File: src/rtl/uart_pkg.sv
// Shared UART definitions: parity codes, receiver FSM encoding, vote helper
// and status error-bit positions used by the receiver, transmitter and status block.
package uart_pkg;

    localparam logic [1:0] PAR_NONE = 2'd0;
    localparam logic [1:0] PAR_EVEN = 2'd1;
    localparam logic [1:0] PAR_ODD  = 2'd2;

    typedef enum logic [2:0] {
        ST_IDLE      = 3'd0,
        ST_START     = 3'd1,
        ST_DATA      = 3'd2,
        ST_PARITY    = 3'd3,
        ST_STOP1     = 3'd4,
        ST_STOP2     = 3'd5,
        ST_WAIT_HIGH = 3'd6
    } uart_state_e;

    localparam int ERR_FRAME   = 0;
    localparam int ERR_PARITY  = 1;
    localparam int ERR_OVERRUN = 2;
    localparam int ERR_BREAK   = 3;
    localparam int ERR_W       = 4;

    function automatic logic maj3(input logic a, input logic b, input logic c);
        return (a & b) | (a & c) | (b & c);
    endfunction

endpackage

File: src/rtl/uart_baud_tick.sv
// Oversample tick generator: counts 0..div_i and strobes tick_o on the terminal count.
// clr_i restarts the count so the first tick lands a full period after the clear.
module uart_baud_tick #(
    parameter int DIV_W = 16
) (
    input  logic             clk,
    input  logic             rstb,
    input  logic             clr_i,
    input  logic [DIV_W-1:0] div_i,
    output logic             tick_o
);

    logic [DIV_W-1:0] cnt_q;

    assign tick_o = (cnt_q == div_i);

    // Free-running divider counter with synchronous restart.
    always_ff @(posedge clk or negedge rstb) begin
        if (!rstb) begin
            cnt_q <= '0;
        end else if (clr_i || tick_o) begin
            cnt_q <= '0;
        end else begin
            cnt_q <= cnt_q + DIV_W'(1);
        end
    end

endmodule

File: src/rtl/uart_rx_ovs.sv
// Oversampling UART receiver with 3-sample majority vote, glitch-rejecting start,
// programmable parity/stop bits, one-entry valid/ready holding register and error pulses.
module uart_rx_ovs
    import uart_pkg::*;
#(
    parameter int DATA_BITS = 8,
    parameter int OVS       = 16,
    parameter int DIV_W     = 16
) (
    input  logic                 clk,
    input  logic                 rstb,
    input  logic                 rx,
    input  logic [DIV_W-1:0]     cfg_div,
    input  logic [1:0]           cfg_parity,
    input  logic                 cfg_stop2,
    output logic [DATA_BITS-1:0] m_data,
    output logic                 m_valid,
    input  logic                 m_ready,
    output logic                 err_frame,
    output logic                 err_parity,
    output logic                 err_overrun,
    output logic                 err_break,
    output logic                 busy
);

    localparam int IDX_W = $clog2(OVS);
    localparam logic [IDX_W-1:0] IDX_S0   = IDX_W'(OVS/2 - 1);
    localparam logic [IDX_W-1:0] IDX_S1   = IDX_W'(OVS/2);
    localparam logic [IDX_W-1:0] IDX_DEC  = IDX_W'(OVS/2 + 1);
    localparam logic [IDX_W-1:0] IDX_LAST = IDX_W'(OVS - 1);
    localparam logic [3:0]       BIT_LAST = 4'(DATA_BITS - 1);

    logic rx_meta_q, rx_sync_q;
    uart_state_e state_q;
    logic [DIV_W-1:0] div_l_q;
    logic [1:0] par_l_q;
    logic stop2_l_q;
    logic [IDX_W-1:0] idx_q;
    logic [1:0] samp_q;
    logic [3:0] bit_cnt_q;
    logic [DATA_BITS-1:0] shift_q;
    logic par_bit_q;
    logic [DATA_BITS-1:0] m_data_q;
    logic m_valid_q;
    logic [ERR_W-1:0] err_q;

    logic start_s, tick_s, dec_s, bit_s, par_en_s, par_bad_s, fin_s, brk_s, good_s;

    uart_baud_tick #(.DIV_W(DIV_W)) u_tick (
        .clk    (clk),
        .rstb   (rstb),
        .clr_i  (start_s),
        .div_i  (div_l_q),
        .tick_o (tick_s)
    );

    // Two-flop synchronizer, idle-high after reset.
    always_ff @(posedge clk or negedge rstb) begin
        if (!rstb) begin
            rx_meta_q <= 1'b1;
            rx_sync_q <= 1'b1;
        end else begin
            rx_meta_q <= rx;
            rx_sync_q <= rx_meta_q;
        end
    end

    // Bit decision and end-of-frame classification.
    always_comb begin
        start_s   = (state_q == ST_IDLE) && !rx_sync_q;
        dec_s     = tick_s && (idx_q == IDX_DEC);
        bit_s     = maj3(samp_q[0], samp_q[1], rx_sync_q);
        par_en_s  = (par_l_q == PAR_EVEN) || (par_l_q == PAR_ODD);
        par_bad_s = par_en_s && (((^shift_q) ^ par_bit_q) != (par_l_q == PAR_ODD));
        fin_s     = dec_s && (((state_q == ST_STOP1) && !(bit_s && stop2_l_q)) ||
                              (state_q == ST_STOP2));
        // A break can only be recognised on the first stop bit.
        brk_s     = (state_q == ST_STOP1) && !bit_s && (shift_q == '0) &&
                    !(par_en_s && par_bit_q);
        good_s    = fin_s && bit_s && !par_bad_s;
    end

    // Receiver FSM with registered word, handshake and error pulses.
    always_ff @(posedge clk or negedge rstb) begin
        if (!rstb) begin
            state_q   <= ST_IDLE;
            div_l_q   <= '0;
            par_l_q   <= PAR_NONE;
            stop2_l_q <= 1'b0;
            idx_q     <= '0;
            samp_q    <= 2'b11;
            bit_cnt_q <= 4'd0;
            shift_q   <= '0;
            par_bit_q <= 1'b0;
            m_data_q  <= '0;
            m_valid_q <= 1'b0;
            err_q     <= '0;
        end else begin
            err_q[ERR_FRAME]   <= fin_s && !brk_s && !bit_s;
            err_q[ERR_PARITY]  <= fin_s && !brk_s && par_bad_s;
            err_q[ERR_BREAK]   <= fin_s && brk_s;
            err_q[ERR_OVERRUN] <= good_s && m_valid_q && !m_ready;

            if (good_s && (!m_valid_q || m_ready)) begin
                m_data_q  <= shift_q;
                m_valid_q <= 1'b1;
            end else if (m_valid_q && m_ready) begin
                m_valid_q <= 1'b0;
            end else begin
                m_valid_q <= m_valid_q;
            end

            if (start_s) begin
                div_l_q   <= cfg_div;
                par_l_q   <= cfg_parity;
                stop2_l_q <= cfg_stop2;
                idx_q     <= '0;
                bit_cnt_q <= 4'd0;
                par_bit_q <= 1'b0;
                state_q   <= ST_START;
            end else if (state_q == ST_WAIT_HIGH) begin
                state_q <= rx_sync_q ? ST_IDLE : ST_WAIT_HIGH;
            end else if (tick_s && (state_q != ST_IDLE)) begin
                idx_q <= (idx_q == IDX_LAST) ? '0 : idx_q + IDX_W'(1);
                if (idx_q == IDX_S0) samp_q[0] <= rx_sync_q;
                if (idx_q == IDX_S1) samp_q[1] <= rx_sync_q;
                if (dec_s) begin
                    case (state_q)
                        ST_START:  state_q <= bit_s ? ST_IDLE : ST_DATA;
                        ST_DATA: begin
                            shift_q <= {bit_s, shift_q[DATA_BITS-1:1]};
                            if (bit_cnt_q == BIT_LAST) begin
                                state_q <= par_en_s ? ST_PARITY : ST_STOP1;
                            end else begin
                                bit_cnt_q <= bit_cnt_q + 4'd1;
                            end
                        end
                        ST_PARITY: begin
                            par_bit_q <= bit_s;
                            state_q   <= ST_STOP1;
                        end
                        ST_STOP1: begin
                            if (bit_s && stop2_l_q) state_q <= ST_STOP2;
                            else if (bit_s)         state_q <= ST_IDLE;
                            else                    state_q <= ST_WAIT_HIGH;
                        end
                        ST_STOP2:  state_q <= bit_s ? ST_IDLE : ST_WAIT_HIGH;
                        default:   state_q <= ST_IDLE;
                    endcase
                end
            end
        end
    end

    assign m_data      = m_data_q;
    assign m_valid     = m_valid_q;
    assign err_frame   = err_q[ERR_FRAME];
    assign err_parity  = err_q[ERR_PARITY];
    assign err_overrun = err_q[ERR_OVERRUN];
    assign err_break   = err_q[ERR_BREAK];
    assign busy        = (state_q != ST_IDLE);

endmodule

File: config.mk
export PLATFORM = asap7
export DESIGN_NAME = uart_rx_ovs
export DESIGN_NICKNAME = d
export VERILOG_FILES = /design/src/rtl/uart_pkg.sv /design/src/rtl/uart_baud_tick.sv /design/src/rtl/uart_rx_ovs.sv
export SDC_FILE = /design/constraint.sdc
export NUM_CORES = 1
export LEC_CHECK = 0
export ABC_AREA = 0
export BUFFER_PORTS_ARGS = -buffer_cell BUFx2_ASAP7_75t_R
export CAP_MARGIN = 20
export CORE_MARGIN = 3
export CORE_UTILIZATION = 58
export CORNER = BC
export CTS_CLUSTER_SIZE = 16
export DETAILED_ROUTE_END_ITERATION = 12
export PLACE_DENSITY = 0.8
export RECOVER_POWER = 100
export SLEW_MARGIN = 5
export SYNTH_ARGS = -nofsm -noshare
export SYNTH_HDL_FRONTEND = slang
export SYNTH_HIERARCHICAL = 1
export SYNTH_MINIMUM_KEEP_SIZE = 0
export SYNTH_SLANG_ARGS = --single-unit
File: constraint.sdc
# times in ps, capacitances in fF
create_clock -name clk -period 840 [get_ports clk]
set_clock_uncertainty 5 [all_clocks]
set_input_delay 126 -clock clk [delete_from_list [all_inputs] [get_ports clk]]
set_output_delay 126 -clock clk [all_outputs]
set_load 10 [all_outputs]
File: asap7_excerpts/config.mk
# Some lines of asap7/config.mk
# The design's config.mk overrides what is set with ?=.
export DONT_USE_CELLS          = *x1p*_ASAP7* *xp*_ASAP7*
export DONT_USE_CELLS          += SDF* ICG*
export PLACE_DENSITY ?= 0.60
export MIN_ROUTING_LAYER       ?= M2
export MIN_CLK_ROUTING_LAYER   ?= M4
export MAX_ROUTING_LAYER       ?= M7
File: asap7_excerpts/tech.lef
# Some lines of asap7/lef/asap7_tech_1x_201209.lef
LAYER M1
  TYPE ROUTING ;
  DIRECTION VERTICAL ;
  PITCH 0.036 ;
  WIDTH 0.018 ;
END M1
LAYER M2
  TYPE ROUTING ;
  DIRECTION HORIZONTAL ;
  WIDTH 0.018 ;
  PITCH 0.045 0.036 ;
END M2
LAYER M3
  TYPE ROUTING ;
  DIRECTION VERTICAL ;
  PITCH 0.036 ;
  WIDTH 0.018 ;
END M3
LAYER M4
  TYPE ROUTING ;
  DIRECTION HORIZONTAL ;
  PITCH 0.048 ;
  WIDTH 0.024 ;
END M4
LAYER M5
  TYPE ROUTING ;
  DIRECTION VERTICAL ;
  PITCH 0.048 ;
  WIDTH 0.024 ;
END M5
LAYER M6
  TYPE ROUTING ;
  DIRECTION HORIZONTAL ;
  PITCH 0.064 ;
  WIDTH 0.032 ;
END M6
LAYER M7
  TYPE ROUTING ;
  DIRECTION VERTICAL ;
  PITCH 0.064 ;
  WIDTH 0.032 ;
  TYPE ROUTING ;
  DIRECTION VERTICAL ;
END M7
# Some lines of asap7/lef/asap7sc7p5t_28_R_1x_220121a.lef
SITE asap7sc7p5t
  CLASS CORE ;
  SIZE 0.054 BY 0.270 ;
END asap7sc7p5t
File: asap7_excerpts/setRC.tcl
# Some lines of asap7/setRC.tcl
# kohm/um and fF/um, for estimates until the routed wires are extracted.
set_layer_rc -layer M2 -resistance 4.62311E-02 -capacitance 1.84542E-01
set_layer_rc -layer M3 -resistance 3.63251E-02 -capacitance 1.53955E-01
set_layer_rc -layer M4 -resistance 2.03083E-02 -capacitance 1.89434E-01
set_layer_rc -layer M5 -resistance 1.93005E-02 -capacitance 1.71593E-01
set_layer_rc -layer M6 -resistance 1.18619E-02 -capacitance 1.76146E-01
set_layer_rc -layer M7 -resistance 1.25311E-02 -capacitance 1.47030E-01
set_wire_rc -signal -resistance 3.23151E-02 -capacitance 1.73323E-01
set_wire_rc -clock -resistance 5.13971E-02 -capacitance 1.44549E-01
File: asap7_excerpts/cells.lib
/* Parts of the Liberty data used for synthesis and timing (excerpt, values as in the source). It
   holds, for a selection of cell families, the type with the most instances after synthesis (run
   1). Some cells of the worst setup path after synthesis (run 1) are included. Delay tables are
   given for some arcs of that path. Further tables are examples, with their first few index points
   only. All files have the units and conditions of the first. Everything else is left out. */
/* asap7/lib/NLDM/asap7sc7p5t_INVBUF_RVT_FF_nldm_220122.lib.gz */
library (asap7sc7p5t_INVBUF_RVT_FF_nldm_211120) {
  delay_model : table_lookup;
  capacitive_load_unit (1,ff);
  leakage_power_unit : "1pW";
  time_unit : "1ps";
  voltage_unit : "1V";
  nom_temperature : 0;
  nom_voltage : 0.77;
  operating_conditions (PVT_0P77V_0C) {
    process : 1;
    temperature : 0;
    voltage : 0.77;
  }
  cell (INVx1_ASAP7_75t_R) {
    area : 0.04374;
    leakage_power () {
      value : 32.6162;
    }
    pin (Y) {
      direction : output;
      function : "!A";
      max_capacitance : 46.08;
    }
    pin (A) {
      direction : input;
      capacitance : 0.683716;
      rise_capacitance : 0.683678;
      fall_capacitance : 0.683716;
    }
  }
}
/* asap7/lib/NLDM/asap7sc7p5t_SIMPLE_RVT_FF_nldm_211120.lib.gz */
library (asap7sc7p5t_SIMPLE_RVT_FF_nldm_250407) {
  lu_table_template (delay_template_7x7) {
    variable_1 : input_net_transition;
    variable_2 : total_output_net_capacitance;
  }
  power_lut_template (power_template_7x7) {
    variable_1 : input_transition_time;
    variable_2 : total_output_net_capacitance;
  }
  cell (AND2x2_ASAP7_75t_R) {
    area : 0.08748;
    pin (Y) {
      direction : output;
      function : "(A * B)";
      max_capacitance : 92.16;
      timing () {
        related_pin : "B";
        timing_sense : positive_unate;
        timing_type : combinational;
        cell_rise (delay_template_7x7) {
          index_1 ("5, 10, 20, 40, 80, 160, 320");
          index_2 ("1.44, 2.88, 5.76, 11.52, 23.04, 46.08, 92.16");
          values ( \
            "14.5526, 17.064, 21.3821, 29.3052, 44.6323, 75.0805, 135.871", \
            "16.0074, 18.5079, 22.8394, 30.7643, 46.0984, 76.553, 137.348", \
            "18.674, 21.1732, 25.5252, 33.439, 48.7714, 79.2408, 140.036", \
            "22.2, 24.7497, 29.1523, 37.1895, 52.5519, 83.0027, 143.811", \
            "26.787, 29.3834, 33.8191, 41.8233, 57.2419, 87.7866, 148.593", \
            "32.2677, 35.0826, 39.6322, 47.6557, 62.9111, 93.4601, 154.605", \
            "38.3376, 41.5458, 46.4652, 54.6509, 69.957, 100.328, 161.188" \
          );
        }
      }
    }
    pin (A) {
      direction : input;
      capacitance : 0.565527;
      rise_capacitance : 0.565527;
      fall_capacitance : 0.554236;
    }
    pin (B) {
      direction : input;
      capacitance : 0.577011;
      rise_capacitance : 0.576139;
      fall_capacitance : 0.577011;
    }
  }
  cell (AND3x1_ASAP7_75t_R) {
    area : 0.08748;
    cell_leakage_power : 64.4823;
    leakage_power () {
      value : 64.4823;
    }
    pin (Y) {
      direction : output;
      function : "(A * B * C)";
      max_capacitance : 46.08;
      internal_power () {
        related_pin : "C";
        rise_power (power_template_7x7) {
          index_1 ("5, 10, 20");
          index_2 ("0.72, 1.44");
          values ( \
            "0.362125, 0.371959", \
            "0.351447, 0.361175", \
            "0.34154, 0.347904" \
          );
        }
      }
    }
    pin (A) {
      direction : input;
      capacitance : 0.653322;
      rise_capacitance : 0.652422;
      fall_capacitance : 0.653322;
    }
    pin (B) {
      direction : input;
      capacitance : 0.612447;
      rise_capacitance : 0.612447;
      fall_capacitance : 0.601276;
    }
    pin (C) {
      direction : input;
      capacitance : 0.645417;
      rise_capacitance : 0.645417;
      fall_capacitance : 0.633478;
    }
  }
  cell (OR2x2_ASAP7_75t_R) {
    area : 0.08748;
    pin (Y) {
      direction : output;
      function : "(A) + (B)";
      max_capacitance : 92.16;
      timing () {
        related_pin : "B";
        timing_sense : positive_unate;
        timing_type : combinational;
        cell_fall (delay_template_7x7) {
          index_1 ("5, 10, 20, 40, 80, 160, 320");
          index_2 ("1.44, 2.88, 5.76, 11.52, 23.04, 46.08, 92.16");
          values ( \
            "16.225, 18.6723, 22.7741, 29.9902, 43.6245, 70.4818, 124.008", \
            "17.7157, 20.1673, 24.2669, 31.485, 45.1278, 71.9987, 125.53", \
            "20.7449, 23.1828, 27.2918, 34.5244, 48.1613, 75.0262, 128.562", \
            "25.3558, 27.8826, 32.067, 39.4018, 53.0628, 79.912, 133.431", \
            "31.7211, 34.3749, 38.662, 46.0449, 59.873, 86.7579, 140.292", \
            "40.5492, 43.4688, 47.965, 55.4839, 69.2089, 96.2105, 149.902", \
            "53.1257, 56.3535, 61.3534, 69.1992, 83.0302, 109.82, 163.451" \
          );
        }
      }
    }
    pin (A) {
      direction : input;
      capacitance : 0.574119;
      rise_capacitance : 0.561511;
      fall_capacitance : 0.574119;
    }
    pin (B) {
      direction : input;
      capacitance : 0.572042;
      rise_capacitance : 0.572042;
      fall_capacitance : 0.571471;
    }
  }
  cell (XNOR2x1_ASAP7_75t_R) {
    area : 0.17496;
    pin (Y) {
      direction : output;
      function : "(A * B) + (!A * !B)";
      max_capacitance : 46.08;
      timing () {
        related_pin : "B";
        timing_sense : non_unate;
        timing_type : combinational;
        cell_rise (delay_template_7x7) {
          index_1 ("5, 10, 20, 40, 80, 160, 320");
          index_2 ("0.72, 1.44, 2.88, 5.76, 11.52, 23.04, 46.08");
          values ( \
            "7.48955, 9.42992, 13.1912, 20.5606, 35.1665, 64.327, 122.584", \
            "8.69749, 10.626, 14.3929, 21.7887, 36.4105, 65.5635, 123.844", \
            "10.4827, 12.7339, 16.782, 24.187, 38.8596, 68.0303, 126.346", \
            "13.1471, 15.8437, 20.5617, 28.8471, 43.7112, 72.9112, 131.223", \
            "17.0647, 20.4156, 26.1903, 36.0884, 52.9014, 82.6742, 141.003", \
            "23.2177, 27.3522, 34.4944, 46.808, 66.8938, 101.004, 160.736", \
            "32.6497, 38.0876, 47.2901, 62.5635, 87.5743, 128.546, 197.043" \
          );
        }
      }
    }
    pin (A) {
      direction : input;
      capacitance : 1.68122;
      rise_capacitance : 1.63658;
      fall_capacitance : 1.68122;
    }
    pin (B) {
      direction : input;
      capacitance : 1.69924;
      rise_capacitance : 1.68495;
      fall_capacitance : 1.69924;
    }
  }
}
/* asap7/lib/NLDM/asap7sc7p5t_SEQ_RVT_FF_nldm_220123.lib */
library (asap7sc7p5t_SEQ_RVT_FF_nldm_220123) {
  power_lut_template (passive_power_template_7x1) {
    variable_1 : input_transition_time;
  }
  cell (DFFASRHQNx1_ASAP7_75t_R) {
    area : 0.37908;
    leakage_power () {
      value : 190.671;
    }
    pin (QN) {
      direction : output;
      function : "IQN";
      max_capacitance : 46.08;
    }
    pin (CLK) {
      direction : input;
      capacitance : 0.503152;
      rise_capacitance : 0.503152;
      fall_capacitance : 0.502958;
      internal_power () {
        when : "(!D * !RESETN * !SETN * !QN)";
        rise_power (passive_power_template_7x1) {
          index_1 ("5, 10");
          values ( \
            "0.3345, 0.32966" \
          );
        }
      }
    }
    pin (D) {
      direction : input;
      capacitance : 0.623429;
      rise_capacitance : 0.623429;
      fall_capacitance : 0.620511;
    }
    pin (RESETN) {
      direction : input;
      capacitance : 0.802909;
      rise_capacitance : 0.802909;
      fall_capacitance : 0.800303;
    }
    pin (SETN) {
      direction : input;
      capacitance : 1.16446;
      rise_capacitance : 1.16211;
      fall_capacitance : 1.16446;
    }
    ff (IQN,IQNN) {
      clear : "!SETN";
      clocked_on : "CLK";
      next_state : "!D";
      preset : "!RESETN";
    }
  }
}
# Word-level counts from Yosys, hierarchy flattened
# Index checks and enable logic that the tools add are counted.
[word_totals]
input_bits = 23
ff_bits = 72
[op_classes]
addsub = 3
eq_ne = 18
reduce_logical = 51
n_mux = 29
n_bitwise = 8
[op_table]
columns = ["operator", "count"]
rows = [
  ["$mux W4", 10],
  ["$mux W3", 9],
  ["$logic_and A1 B1 Y1", 21],
  ["$add A16 B1 Y16 const B", 1],
  ["$eq A16 B16 Y1", 1],
  ["$mux W16", 1],
  ["$pmux W3 S5", 1],
  ["$eq A4 B4 Y1 const B", 3],
  ["$reduce_and A4 Y1", 3],
  ["$reduce_and A5 Y1", 2],
  ["$reduce_bool A2 Y1", 5],
  ["$eq A3 B3 Y1 const B", 3],
  ["$reduce_bool A3 Y1", 3],
  ["$add A4 B1 Y4 const B", 2],
  ["$eq A4 B3 Y1 const B", 2],
  ["$logic_not A1 Y1", 8],
  ["$logic_not A8 Y1", 1],
  ["$reduce_xor A8 Y1", 1],
  ["$mux W1", 7],
  ["$eq A3 B2 Y1 const B", 2],
  ["$logic_or A1 B1 Y1", 4],
  ["$ne A2 B1 Y1 const B", 2],
  ["$ne A4 B3 Y1 const B", 1],
  ["$and A1 B1 Y1", 3],
  ["other kinds (11)", 13],
]

# Depth between registers and ports, before layout
# Gate-level depths: netlist (run 1).
[logic_depth]
word_depth = 12
mapped_depth = 11
mapped_depth_nobuf = 11

# Cells and area by module
# The synthesis (run 1) kept the hierarchy.
[by_module_without_submodules]
columns = ["module", "cells_per_inst", "seq_area_each_um2", "n_inst", "area_per_inst_um2"]
rows = [
  ["uart_rx_ovs", 280, 21.228, 1, 41.845],
  ["uart_baud_tick", 86, 6.065, 1, 13.953],
]

# Worst setup path after synthesis (run 1)
# OpenSTA, ideal clock, no wires.
[synth_timing]
kind = "flip-flop to flip-flop"
from = "register u_tick.cnt_q[11]"
to = "register bit_cnt_q[2]"
arrival_ps = 266.4
slack_ps = 553.9
stages_incl_launch_ff = 11
synth_period_minus_slack_ps = 286.1
path_buffers = 0
cell_sequence = "DFFASRHQNx1 -> XOR2x2 -> AND4x1 -> AND5x1 -> AND2x2 -> INVx1 -> OR4x1 -> OR5x1 -> OR2x2 -> XNOR2x1 -> AND2x2"
[synth_between]
elab_chain_len = 4
elab_cells_between_ends = 6
cone_classes = "eq/ne (1); reduce/logical (5)"
[synth_rtl]
columns = ["element", "line", "rtl"]
rows = [
  ["from (decl)", "uart_baud_tick.sv:13", "logic [DIV_W-1:0] cnt_q;"],
  ["from (signal assigned)", "uart_baud_tick.sv:24", "cnt_q <= cnt_q + DIV_W'(1);"],
  ["$eq A16 B16 Y1 *", "uart_baud_tick.sv:15", "assign tick_o = (cnt_q == div_i);"],
  ["via tick_s", "uart_rx_ovs.sv:47", "logic start_s, tick_s, dec_s, bit_s, par_en_s, par_bad_s, fin_s, brk_s, good_s;"],
  ["$logic_and A1 B1 Y1 (on tied branches)", "uart_rx_ovs.sv:71, uart_rx_ovs.sv:123", ""],
  ["$reduce_bool A2 Y1 (no line)", "--", ""],
  ["$reduce_and A5 Y1 (no line) *", "--", ""],
  ["to (signal assigned)", "uart_rx_ovs.sv:135", "bit_cnt_q <= bit_cnt_q + 4'd1;"],
  ["to (decl)", "uart_rx_ovs.sv:40", "logic [3:0] bit_cnt_q;"],
]
# The timed path passes the listed nets; every way through them passes the cells marked *.
# A chain may end at the register's enable or synchronous reset.

# Worst setup path after layout (run 1)
[layout_timing]
from = "register state_q[0]"
to = "register u_tick.cnt_q[6]"
[layout_between]
elab_chain_len = 4
[layout_rtl]
columns = ["element", "line", "rtl"]
rows = [
  ["from (decl)", "uart_rx_ovs.sv:34", "uart_state_e state_q;"],
  ["from (signal assigned)", "uart_rx_ovs.sv:122", "state_q <= rx_sync_q ? ST_IDLE : ST_WAIT_HIGH;"],
  ["from (signal assigned)", "uart_rx_ovs.sv:129", "ST_START: state_q <= bit_s ? ST_IDLE : ST_DATA;"],
  ["from (signal assigned)", "uart_rx_ovs.sv:133", "state_q <= par_en_s ? ST_PARITY : ST_STOP1;"],
  ["$logic_not A3 Y1", "uart_rx_ovs.sv:70", "start_s = (state_q == ST_IDLE) && !rx_sync_q;"],
  ["$logic_and A1 B1 Y1", "uart_rx_ovs.sv:70", ""],
  ["via start_s", "uart_rx_ovs.sv:47", ""],
  ["$logic_or A1 B1 Y1", "uart_baud_tick.sv:21", "end else if (clr_i || tick_o) begin"],
  ["$mux W16", "uart_baud_tick.sv:21", ""],
]
# The timed path passes the listed nets, and every way through them passes these cells.

# The excerpt's cells in the synthesized netlist (run 1)
[synth_cells_by_type]
columns = ["cell_type", "count", "total_area_um2"]
rows = [
  ["DFFASRHQNx1", 72, 27.294],
  ["INVx1", 48, 2.100],
  ["AND3x1", 47, 4.112],
  ["AND2x2", 16, 1.400],
  ["OR2x2", 8, 0.700],
  ["XNOR2x1", 4, 0.700],
  ["other types (35)", 171, 19.493],
  ["all cells", 366, 55.798],
]

# Worst setup path after synthesis (run 1), arc by arc
# OpenSTA, ideal clock, no wires.
[synth_launch]
kind = "flip-flop to flip-flop"
launch_clk_at_ps = 0.0
[synth_path_arcs]
columns = ["cell_type", "pins", "edges", "input_slew_ps", "output_load_fF", "cell_delay_ps", "t_out_ps"]
rows = [
  ["DFFASRHQNx1", "CLK->QN", "rise->rise", 0.0, 4.43, 50.0, 50.0],
  ["XOR2x2", "B->Y", "rise->rise", 36.3, 0.66, 30.5, 80.5],
  ["AND4x1", "A->Y", "rise->rise", 7.2, 0.56, 18.9, 99.4],
  ["AND5x1", "A->Y", "rise->rise", 9.4, 1.79, 28.7, 128.2],
  ["AND2x2", "A->Y", "rise->rise", 18.4, 1.24, 16.8, 144.9],
  ["INVx1", "A->Y", "rise->fall", 8.1, 1.25, 6.8, 151.8],
  ["OR4x1", "C->Y", "fall->fall", 8.4, 1.80, 29.7, 181.4],
  ["OR5x1", "D->Y", "fall->fall", 15.8, 2.08, 38.4, 219.8],
  ["OR2x2", "B->Y", "fall->fall", 18.7, 2.87, 22.8, 242.6],
  ["XNOR2x1", "B->Y", "fall->rise", 11.8, 0.58, 8.6, 251.2],
  ["AND2x2", "B->Y", "rise->rise", 12.4, 0.62, 15.2, 266.4],
]
[synth_capture]
arrival_ps = 266.4
t_required_ps = 820.4
slack_ps = 553.9

==> summary.md, run 1 <==
| Metric | Value |
|---|---|
| Outcome | `finished, final reports clean` |
| Syn Inst Count | `366` |
| Final Total Pwr | `~0.20 mW` |
| Root buf cell | `BUFx2` |
| Number of DRC violations after detailed-routing iteration 0 | `66` |
| Num CTS Buffers | `9` |
| Post-placement cell count | `~530` |
| FP Rows | `35` |
| # IOs | `37` |
| Core Region | `92.4 sq um` |
| Worst path most repeated cell | `AND3x1` |
| Detail Placement HPWL | `761 um` |
| Setup CP Type | `reg -> reg` |
| DP Area | `62.3 sq um` |
| Crit-path max FO | `28` |
| Area delta synth->final | `13.8%` |
| Routed WL per cell | `approximately 1.8 um` |
| Tot GR Track Use | `0.0498` |
| Power Internal | `0.137 mW` |
| Slew headroom | `0.505` |
| Ys flop type | `DFFASRHQNx1` |
| Synth unique cells | `41` |
| Die X | `15.8 um` |
| Post-Syn Area | `~56 sq um` |
| Synth top area share | `0.489` |
| Crit-path max cell delay | `about 90 ps` |
| Tightest Pin Transition | `158 ps` |
| Residual DRC | `0` |
| RSZ-0062 raised after global routing | `false` |
| Most frequent cells after synthesis | `DFFASRHQNx1, INVx1, AND3x1, AO21x1, XOR2x2` |
| Wirelength, routed | `1.01 mm` |
| Non-filler cells, final | `545` |
| Crit path max-delay family | `simple AND/OR/NAND/NOR gates` |
| NumNets Final | `493` |
| Pins Over Slew Limit | `0` |
| Psw | `0.0662 mW` |
| Clock sink count | `72` |
| Number of global-route vias before repair | `approximately 3,400` |
| Worst vdd ir | `960 uV` |
| Global placer's final weighted congestion | `roughly 0.56` |
| Hold-fix buffers, CTS | `0` |
| PwrDens | `roughly 3200 nW/um^2` |
| Grt ovf | `0` |
| CTS tree | `built` |
| Net Sw Frac | `0.325` |
| Slowest library cell on the worst path | `NAND2x1` |
| Compound-Gate Fraction of Synth Area | `0.125` |
| ANT cells | `0` |
| Hold crit path type | `reg -> reg` |
| CP required | `868 ps` |
| Setup ws final | `~450 ps` |
| CP Launch Type | `flip-flop` |
| Sequential fraction of the synthesis area | `0.489` |
| First-pass GRT wire length | `between 1.5 and 2 mm` |
| Part of the power in the clock network | `0.375` |
| Logic gate share of total power | `0.134` |
| Crit path buffers/inverters | `1` |
| Number of gates resized after CTS | `0` |
| Max clock buf depth | `2` |
| Port Buffers | `36` |
| Chip Height | `15.8 um` |
| Filler Cell Count | `482` |
| Simple-Gate Fraction of Synth Area | `0.238` |
| Arrival time at the worst endpoint | `419 ps` |
| FF+latch area | `27.3 sq um` |
| Largest net degree at the start of global routing | `73` |
| Min cycle time layout | `roughly 390 ps` |
| Post-CTS Setup Inserts | `0` |
| Main combinational cell family by area after synthesis | `simple AND/OR/NAND/NOR gates` |
| Area of the multi-input gates | `~25 sq um` |
| Yosys warns | `33` |
| Routed Antenna Nets | `0` |
| H-tree depth | `3` |
| XOR/XNOR share of the synthesized area | `0.0818` |
| Final setup fails | `0` |
| Syn Area/Cell | `0.152 sq um` |
| Peak Freq | `roughly 2600 MHz` |
| Setup TNS | `0 ps` |
| Most instantiated library cell after synthesis | `DFFASRHQNx1` |
| Cell taking the most area after synthesis | `DFFASRHQNx1` |
| Final hold vios | `0` |
| Clock Latency Late Sink | `47 ps` |
| Post-placement setup slack | `522 ps` |
| Via count | `3,549` |
| Ys async rst share | `1.00` |
| Sequential Power Share | `0.490` |
| Clock slew at reported path FFs | `about 27 ps` |
| Drt pass-1 iters | `4` |
| Die area | `250 sq um` |
| Initial Utilization | `0.604` |
| Register bit total from synthesis | `72` |
| Final instance area | `between 60 and 70 sq um` |
| Final period util | `0.466` |
| Top post-synthesis cells by area | `DFFASRHQNx1, AND3x1, XOR2x2, INVx1, AO21x1` |
| Via density | `6.51` |
| Static leakage | `around 32 nW` |
| CP endpoint kind | `flip-flop` |
| Share of layout cells above drive strength 1 | `0.259` |
| Adder-cell area share of the yosys netlist | `0.00235` |
| Crit-path cells | `AND3x1, NAND2x1, INVx1, AOI21x1, AND3x1` |
| Maxcap violations | `0` |
-- path summary, 6_finish.rpt --
path,slack [ps],to,depth (start not counted),start
worst max register to register,449,u_tick/cnt_q[6]$_DFF_PN0_,5,state_q[0]$_DFFE_PN0P_
max in group asynchronous,641,u_tick/cnt_q[0]$_DFF_PN0_,2,rstb
worst max-delay path,449,u_tick/cnt_q[6]$_DFF_PN0_,5,state_q[0]$_DFFE_PN0P_
min in group asynchronous,85,bit_cnt_q[3]$_DFFE_PN0P_,1,rstb
worst min register to register,27,rx_sync_q$_DFF_PN1_,1,rx_meta_q$_DFF_PN1_
worst min-delay path,27,rx_sync_q$_DFF_PN1_,1,rx_meta_q$_DFF_PN1_
-- flip-flops by register name, summed over array words and instances (netlist names) --
signal and cells:
idx_q 4, u_tick/cnt_q 16, m_valid 1, err_q 4, samp_q 2, par_l_q 2, stop2_l_q 1, rx_meta_q 1
state_q 3, bit_cnt_q 4, div_l_q 16, rx_sync_q 1, shift_q 8, par_bit_q 1, m_data 8
-- cell type report --
class                   instances  area share
tie cells                      72      0.0496
clock inverters                 4     0.00528
repair buffers                 37      0.0425
clock buffers                  12      0.0170
well taps                      70      0.0321
multi-input cells             229       0.390
flip-flops and latches         72       0.430
inverters                      49      0.0337
-- per-stage QoR --
step / util / hold WS (ps)
after global placement: 0.674 / 25.8
after detailed placement: 0.674 / 26.6
after CTS: 0.690 / 26.9
final: 0.688 / 26.9
after global routing: 0.688 / 26.9
after floorplan: - / 25.8
-- metal layers --
| metal | global-route usage | wire length (um) | vias to the layer above |
|---|---|---|---|
| M1 | - | - | 1356 |
| M2 | 0.0991 | 341 | 1978 |
| M3 | 0.106 | 528 | 176 |
| M4 | 0.0159 | 85 | 39 |
| M5 | 0.0202 | 50 | 0 |
| M6 | 0 | 0 | 0 |
| M7 | 0 | 0 | - |
-- cell usage in the layout (no fill, tap or decap), types with 14 or more instances in the layout --
cell type    synthesis  layout
AND3x1              47      47
AND2x2              16      16
XOR2x2              20      20
INVx1               48      49
NAND2x1             18      19
AO21x1              23      23
BUFx2               10      47
AOI21x1             14      14
DFFASRHQNx1         72      72
TIEHIx1              2      72
-- cell families (layout without fill, tap and decap cells) --
family | after synthesis | count (layout)
AOI/OAI and AO/OA | 63 | 63
xor gates and xnor gates | 28 | 28
DFF | 72 | 72
and+or+nand+nor | 137 | 137
adders and majority gates | 1 | 1
buffers and inverters | 63 | 102
other | 2 | 72
-- power groups by stage --
stage	sequential (mW)	clock (mW)	combinational, mW
2_1_floorplan	0.102	0	0.0219
3_3_place_gp	0.103	0	0.0268
3_5_place_dp	0.103	0	0.0270
4_1_cts	0.100	0.0771	0.0271
5_1_grt	0.100	0.0809	0.0287
6_report	0.0999	0.0765	0.0273
No activity file was read; power rests on OpenSTA's default activity.
==> run 2, diff against run 1 <==
- CORE_UTILIZATION: 58 -> 54
- PLACE_DENSITY: 0.8 -> 0.78
- clock period: 840 -> 345 ps (I/O delays scaled with it)
==> summary.md, run 2 (synthesis gave the netlist of run 1 again) <==
| Metric | Value |
|---|---|
| Number of global-route vias before repair | `3,342 (-2.7%)` |
| Tot GR Track Use | `0.0479 (-0.00190)` |
| Wirelength, routed | `1.02 mm (+1.1%)` |
| Part of the power in the clock network | `0.380 (+0.005)` |
| Final core utilization | `0.653 (-0.0346)` |
| CP endpoint kind | `flip-flop` |
| Initial Utilization | `0.568 (-0.0356)` |
| Filler Cell Count | `528 (+9.5%)` |
| Clock slew at reported path FFs | `26 ps (about the same)` |
| Root buf cell | `BUFx2` |
| Routed Antenna Nets | `0 (unchanged)` |
| Drt pass-1 iters | `4 (unchanged)` |
| Final period util | `0.900 (+0.435)` |
| Psw | `0.153 mW (+130%)` |
| Die X | `16.2 um (+2.3%)` |
| Post-placement cell count | `536 (+1.5%)` |
| Min cycle time layout | `311 ps (-80.5 ps)` |
| # IOs | `37 (unchanged)` |
| Via density | `6.48 (-0.52%)` |
| Largest net degree at the start of global routing | `34 (-53%)` |
| Post-placement setup slack | `47.5 ps (-474 ps)` |
| Net Sw Frac | `0.306 (-0.0185)` |
| Crit-path max FO | `8 (-71%)` |
| Detail Placement HPWL | `785 um (+3.2%)` |
| NumNets Final | `499 (+1.2%)` |
| Power Internal | `0.347 mW (+150%)` |
| Hold-fix buffers, CTS | `1 (+1)` |
| Hold crit path type | `in -> reg` |
| Core Region | `98.2 sq um (+6.3%)` |
| Port Buffers | `36 (unchanged)` |
| Setup ws final | `34.5 ps (-415 ps)` |
| Number of gates resized after CTS | `0 (unchanged)` |
| Chip Height | `16.2 um (+2.3%)` |
| Maxcap violations | `0 (unchanged)` |
| ANT cells | `0 (unchanged)` |
| Global placer's final weighted congestion | `0.532 (-4.9%)` |
| Tightest Pin Transition | `165 ps (+6.32 ps)` |
| Num CTS Buffers | `9 (unchanged)` |
| H-tree depth | `3 (unchanged)` |
| Arrival time at the worst endpoint | `338 ps (-81 ps)` |
| Outcome | `finished, final reports clean` |
| M3 WL post-DR | `523 um (-0.95%)` |
| Largest registers | `div_l_q (16), u_tick/cnt_q (16)` |
| Non-filler cells, final | `552 (+1.3%)` |
| Grt ovf | `0 (unchanged)` |
| Area delta synth->final | `14.9%` |
| PwrDens | `7810 nW/um^2 (+140%)` |
| DR WL M4 | `92 um (+8.2%)` |
| First-pass GRT wire length | `1.65 mm (+0.18%)` |
| RSZ-0062 raised after global routing | `false` |
| Final hold vios | `0 (unchanged)` |
| Share of layout cells above drive strength 1 | `0.269 (+0.00980)` |
| Hold WS | `8.59 ps (-18.3 ps)` |
| FF+latch area | `27.3 sq um (unchanged)` |
| Slew headroom | `0.485 (-0.0198)` |
| CP Launch Type | `flip-flop` |
| Routed WL per cell | `1.84 um (-0.19%)` |
| Residual DRC | `0 (unchanged)` |
| Sequential Power Share | `0.484 (-0.006)` |
| Area of the multi-input gates | `24.8 sq um (unchanged)` |
| Final setup fails | `0 (unchanged)` |
| Setup CP Type | `reg -> reg` |
| Setup TNS | `0 ps (unchanged)` |
| Max clock buf depth | `2 (unchanged)` |
| Pins Over Slew Limit | `0 (unchanged)` |
| Clock Latency Late Sink | `46 ps (about the same)` |
| Die area | `261 sq um (+4.6%)` |
| CP required | `372 ps (-496 ps)` |
| FP Rows | `36 (+2.9%)` |
| CTS tree | `built` |
| M2 WL | `365 um (+7.0%)` |
| Number of DRC violations after detailed-routing iteration 0 | `86 (+30%)` |
| Via count | `3,576 (+0.76%)` |
| Logic gate share of total power | `0.137 (+0.003)` |
| Worst vdd ir | `2800 uV (+190%)` |
| Clock sink count | `72 (unchanged)` |
| Static leakage | `32.7 nW (+1.6%)` |
| Post-CTS Setup Inserts | `0 (unchanged)` |
| Commonest non-fill, non-tap cells in the layout | `DFFASRHQNx1, TIEHIx1, BUFx2, INVx1, AND3x1` |
| Peak Freq | `3220 MHz (+26%)` |
## run 2: worst paths after layout
kind / from / to / slack (ps) / cells after the start
worst min-delay path: rx / rx_meta_q$_DFF_PN1_ / 9 / 2
worst max register to register: u_tick/cnt_q[12]$_DFF_PN0_ / m_data[3]$_DFFE_PN0P_ / 34 / 9
min in group asynchronous: rstb / shift_q[3]$_DFFE_PN0P_ / 13 / 1
worst max-delay path: u_tick/cnt_q[12]$_DFF_PN0_ / m_data[3]$_DFFE_PN0P_ / 34 / 9
max in group asynchronous: rstb / u_tick/cnt_q[2]$_DFF_PN0_ / 229 / 2
worst min register to register: rx_meta_q$_DFF_PN1_ / rx_sync_q$_DFF_PN1_ / 27 / 1
## run 2: metal layers
metal | up-vias | track usage | share of wire
M1 | 1369 | - | -
M7 | - | 0 | 0
M3 | 178 | 0.0962 | 0.51
M5 | 0 | 0.0170 | 0.035
M2 | 2003 | 0.102 | 0.36
M6 | 0 | 0 | 0
M4 | 26 | 0.0181 | 0.090
## run 2: area by class of cell
type | instances | area share
Sequential cell | 72 | 0.426
Multi-Input combinational cell | 229 | 0.386
Timing Repair Buffer | 43 | 0.0494
Tie cell | 72 | 0.0491
Inverter | 49 | 0.0343
Tap cell | 72 | 0.0328
Clock buffer | 13 | 0.0198
Clock inverter | 2 | 0.00227
## run 2: power groups by stage
| stage | clock, mW | sequential (mW) | combinational, mW |
|---|---|---|---|
| floorplan | 0 | 0.247 | 0.0533 |
| global placement | 0 | 0.249 | 0.0673 |
| detailed placement | 0 | 0.249 | 0.0682 |
| CTS | 0.192 | 0.242 | 0.0686 |
| global route | 0.202 | 0.244 | 0.0720 |
| finish | 0.190 | 0.242 | 0.0685 |
## run 2: worst max-delay path, cell delays in order (launching register included)
cell,delay [ps]
DFFASRHQNx1,57
XOR2x2,31
AND4x1,21
AND5x1,29
AND2x2,18
AND5x1,43
AND3x1,25
AND2x2,17
NAND3x1,28
AOI22x1,18
## run 2: metrics by stage
| step | power (mW) | area [sq um] |
|---|---|---|
| after floorplan | 0.301 | 58.9 |
| after global placement | 0.316 | 62.9 |
| after detailed placement | 0.317 | 62.9 |
| after CTS | 0.503 | 64.3 |
| after global routing | 0.518 | 64.1 |
| final | 0.501 | 64.1 |
==> run 3, diff against run 2 <==
- REMOVE_ABC_BUFFERS: not set -> 1
- SKIP_LAST_GASP: not set -> 1
==> summary.md, run 3 (synthesis gave the netlist of run 1 again) <==
| Metric | Value |
|---|---|
| Outcome | `finished, final reports clean` |
| Crit path max-delay family | `simple AND/OR/NAND/NOR gates` |
| Routed Antenna Nets | `0 (unchanged)` |
| Part of the power in the clock network | `0.375 (-0.005)` |
| Residual DRC | `0 (unchanged)` |
| Worst vdd ir | `3080 uV (+9.9%)` |
| PwrDens | `7770 nW/um^2 (-0.52%)` |
| Final hold vios | `0 (unchanged)` |
| DP Area | `62.9 sq um (unchanged)` |
| Global placer's final weighted congestion | `0.549 (+3.1%)` |
| Wirelength, routed | `1.00 mm (-1.4%)` |
| Slew headroom | `0.489 (+0.00380)` |
| Detail Placement HPWL | `773 um (-1.6%)` |
| Via density | `6.55 (+1.0%)` |
| Core Region | `98.2 sq um (unchanged)` |
| Grt ovf | `0 (unchanged)` |
| Number of DRC violations after detailed-routing iteration 0 | `160 (+86%)` |
| CTS tree | `built` |
| Static leakage | `32.7 nW (-0.18%)` |
| Die area | `261 sq um (unchanged)` |
| Hold crit path type | `in -> reg` |
| Crit-path max cell delay | `58 ps (about the same)` |
| Chip Height | `16.2 um (unchanged)` |
| Tightest Pin Transition | `163 ps (-1.22 ps)` |
| # IOs | `37 (unchanged)` |
| Root buf cell | `BUFx2` |
| Drt pass-1 iters | `4 (unchanged)` |
| Min cycle time layout | `310 ps (-0.807 ps)` |
| Sequential Power Share | `0.486 (+0.002)` |
| Final Total Pwr | `0.498 mW (-0.59%)` |
| M2 WL | `383 um (+4.9%)` |
| Area delta synth->final | `14.8% (about the same)` |
| Clock slew at reported path FFs | `27 ps (about the same)` |
| Num CTS Buffers | `9 (unchanged)` |
| Power Internal | `0.341 mW (-1.8%)` |
| Setup TNS | `0 ps (unchanged)` |
| First-pass GRT wire length | `1.62 mm (-1.8%)` |
| Maxcap violations | `0 (unchanged)` |
| M3 WL post-DR | `483 um (-7.6%)` |
| DR WL M4 | `98 um (+6.5%)` |
| CP required | `372 ps (about the same)` |
| Stages on the worst setup path | `9 (unchanged)` |
| Post-CTS Setup Inserts | `0 (unchanged)` |
| Hold-fix buffers, CTS | `1 (unchanged)` |
| Commonest non-fill, non-tap cells in the layout | `DFFASRHQNx1, TIEHIx1, BUFx2, INVx1, AND3x1` |
| Post-placement cell count | `536 (unchanged)` |
| RSZ-0062 raised after global routing | `false` |
| Crit-path max FO | `8 (unchanged)` |
| CP Launch Type | `flip-flop` |
| Clock Latency Late Sink | `47 ps (about the same)` |
| FP Rows | `36 (unchanged)` |
| Die X | `16.2 um (unchanged)` |
| Tot GR Track Use | `0.0469 (-0.000969)` |
| Max clock buf depth | `2 (unchanged)` |
| Initial Utilization | `0.568 (unchanged)` |
| Logic gate share of total power | `0.139 (+0.002)` |
| Pins Over Slew Limit | `0 (unchanged)` |
| Crit-path cells | `XOR2x2, AND4x1, AND5x1, AND2x2, AND5x1, AND3x1, AND2x2, NAND3x1, AOI22x1` |
| Number of gates resized after CTS | `0 (unchanged)` |
| Via count | `3,613 (+1.0%)` |
| ANT cells | `0 (unchanged)` |
| Largest registers | `div_l_q (16), u_tick/cnt_q (16)` |
| Port Buffers | `36 (unchanged)` |
| Crit path buffers/inverters | `0 (unchanged)` |
| Clock sink count | `72 (unchanged)` |
| Setup CP Type | `reg -> reg` |
| CP endpoint kind | `flip-flop` |
| Largest net degree at the start of global routing | `34 (unchanged)` |
| Net Sw Frac | `0.315 (+0.00813)` |
| Peak Freq | `3230 MHz (+0.26%)` |
| Routed WL per cell | `1.82 um (-1.4%)` |
| Reg2Reg Depth | `9 (unchanged)` |
| Arrival time at the worst endpoint | `337 ps (about the same)` |
| NumNets Final | `499 (unchanged)` |
| Hold Crit Depth | `2 (unchanged)` |
| Psw | `0.157 mW (+2.0%)` |
| Highest routed layer | `M5` |
| Final instance area | `64.0 sq um (about the same)` |
| Final period util | `0.898 (-0.00234)` |
| Slowest library cell on the worst path | `DFFASRHQNx1` |
| Non-filler cells, final | `552 (unchanged)` |
| Share of layout cells above drive strength 1 | `0.269 (unchanged)` |
| H-tree depth | `3 (unchanged)` |
| Final setup fails | `0 (unchanged)` |
| Number of global-route vias before repair | `3,284 (-1.7%)` |
## run 3: changes by cell type in the layout (fill, tap and decap cells not counted)
cell	delta
INVx4	+1
BUFx8	+1
BUFx12	-1
INVx3	-1
## run 3: per-stage QoR
stage / util / hold WS, ps / setup slack, ps
after CTS: 0.655 / 7.58 / 41.6
after floorplan: - / 21.0 / 42.1
after detailed placement: 0.640 / 26.3 / 47.8
after global routing: 0.653 / 5.34 / 25.8
after global placement: 0.640 / 26.1 / 52.6
final: 0.653 / 9.48 / 35.3
## run 3: power by group through the flow
stage          clock, mW  combinational (mW)  sequential, mW
2_1_floorplan          0              0.0512           0.248
3_3_place_gp           0              0.0677           0.249
3_5_place_dp           0              0.0683           0.249
4_1_cts            0.189              0.0690           0.242
5_1_grt            0.198              0.0726           0.243
6_report           0.187              0.0690           0.242
## run 3: area by class of cell
cell class,count,area (sq um)
clock buffers,13,1.21
clock inverters,2,0.160
fillers,515,34.1
inverters,49,2.20
multi-input cells,229,24.8
flip-flops and latches,72,27.3
well taps,72,2.10
tie cells,72,3.15
repair buffers,43,3.16
## run 3: worst paths after layout
check,start,to,slack (ps)
hold / removal,rx,rx_meta_q$_DFF_PN1_,9
max in group asynchronous,rstb,state_q[1]$_DFFE_PN0P_,242
min in group asynchronous,rstb,u_tick/cnt_q[1]$_DFF_PN0_,14
setup reg to reg,u_tick/cnt_q[12]$_DFF_PN0_,m_data[6]$_DFFE_PN0P_,35
setup / recovery,u_tick/cnt_q[12]$_DFF_PN0_,m_data[6]$_DFFE_PN0P_,35
hold reg to reg,rx_meta_q$_DFF_PN1_,rx_sync_q$_DFF_PN1_,26
## run 3: routing by layer
metal  vias up  GRT usage
M3         193     0.0874
M1        1367          -
M5           0     0.0182
M6           0          0
M4          25     0.0179
M2        2028      0.106
M7           -          0
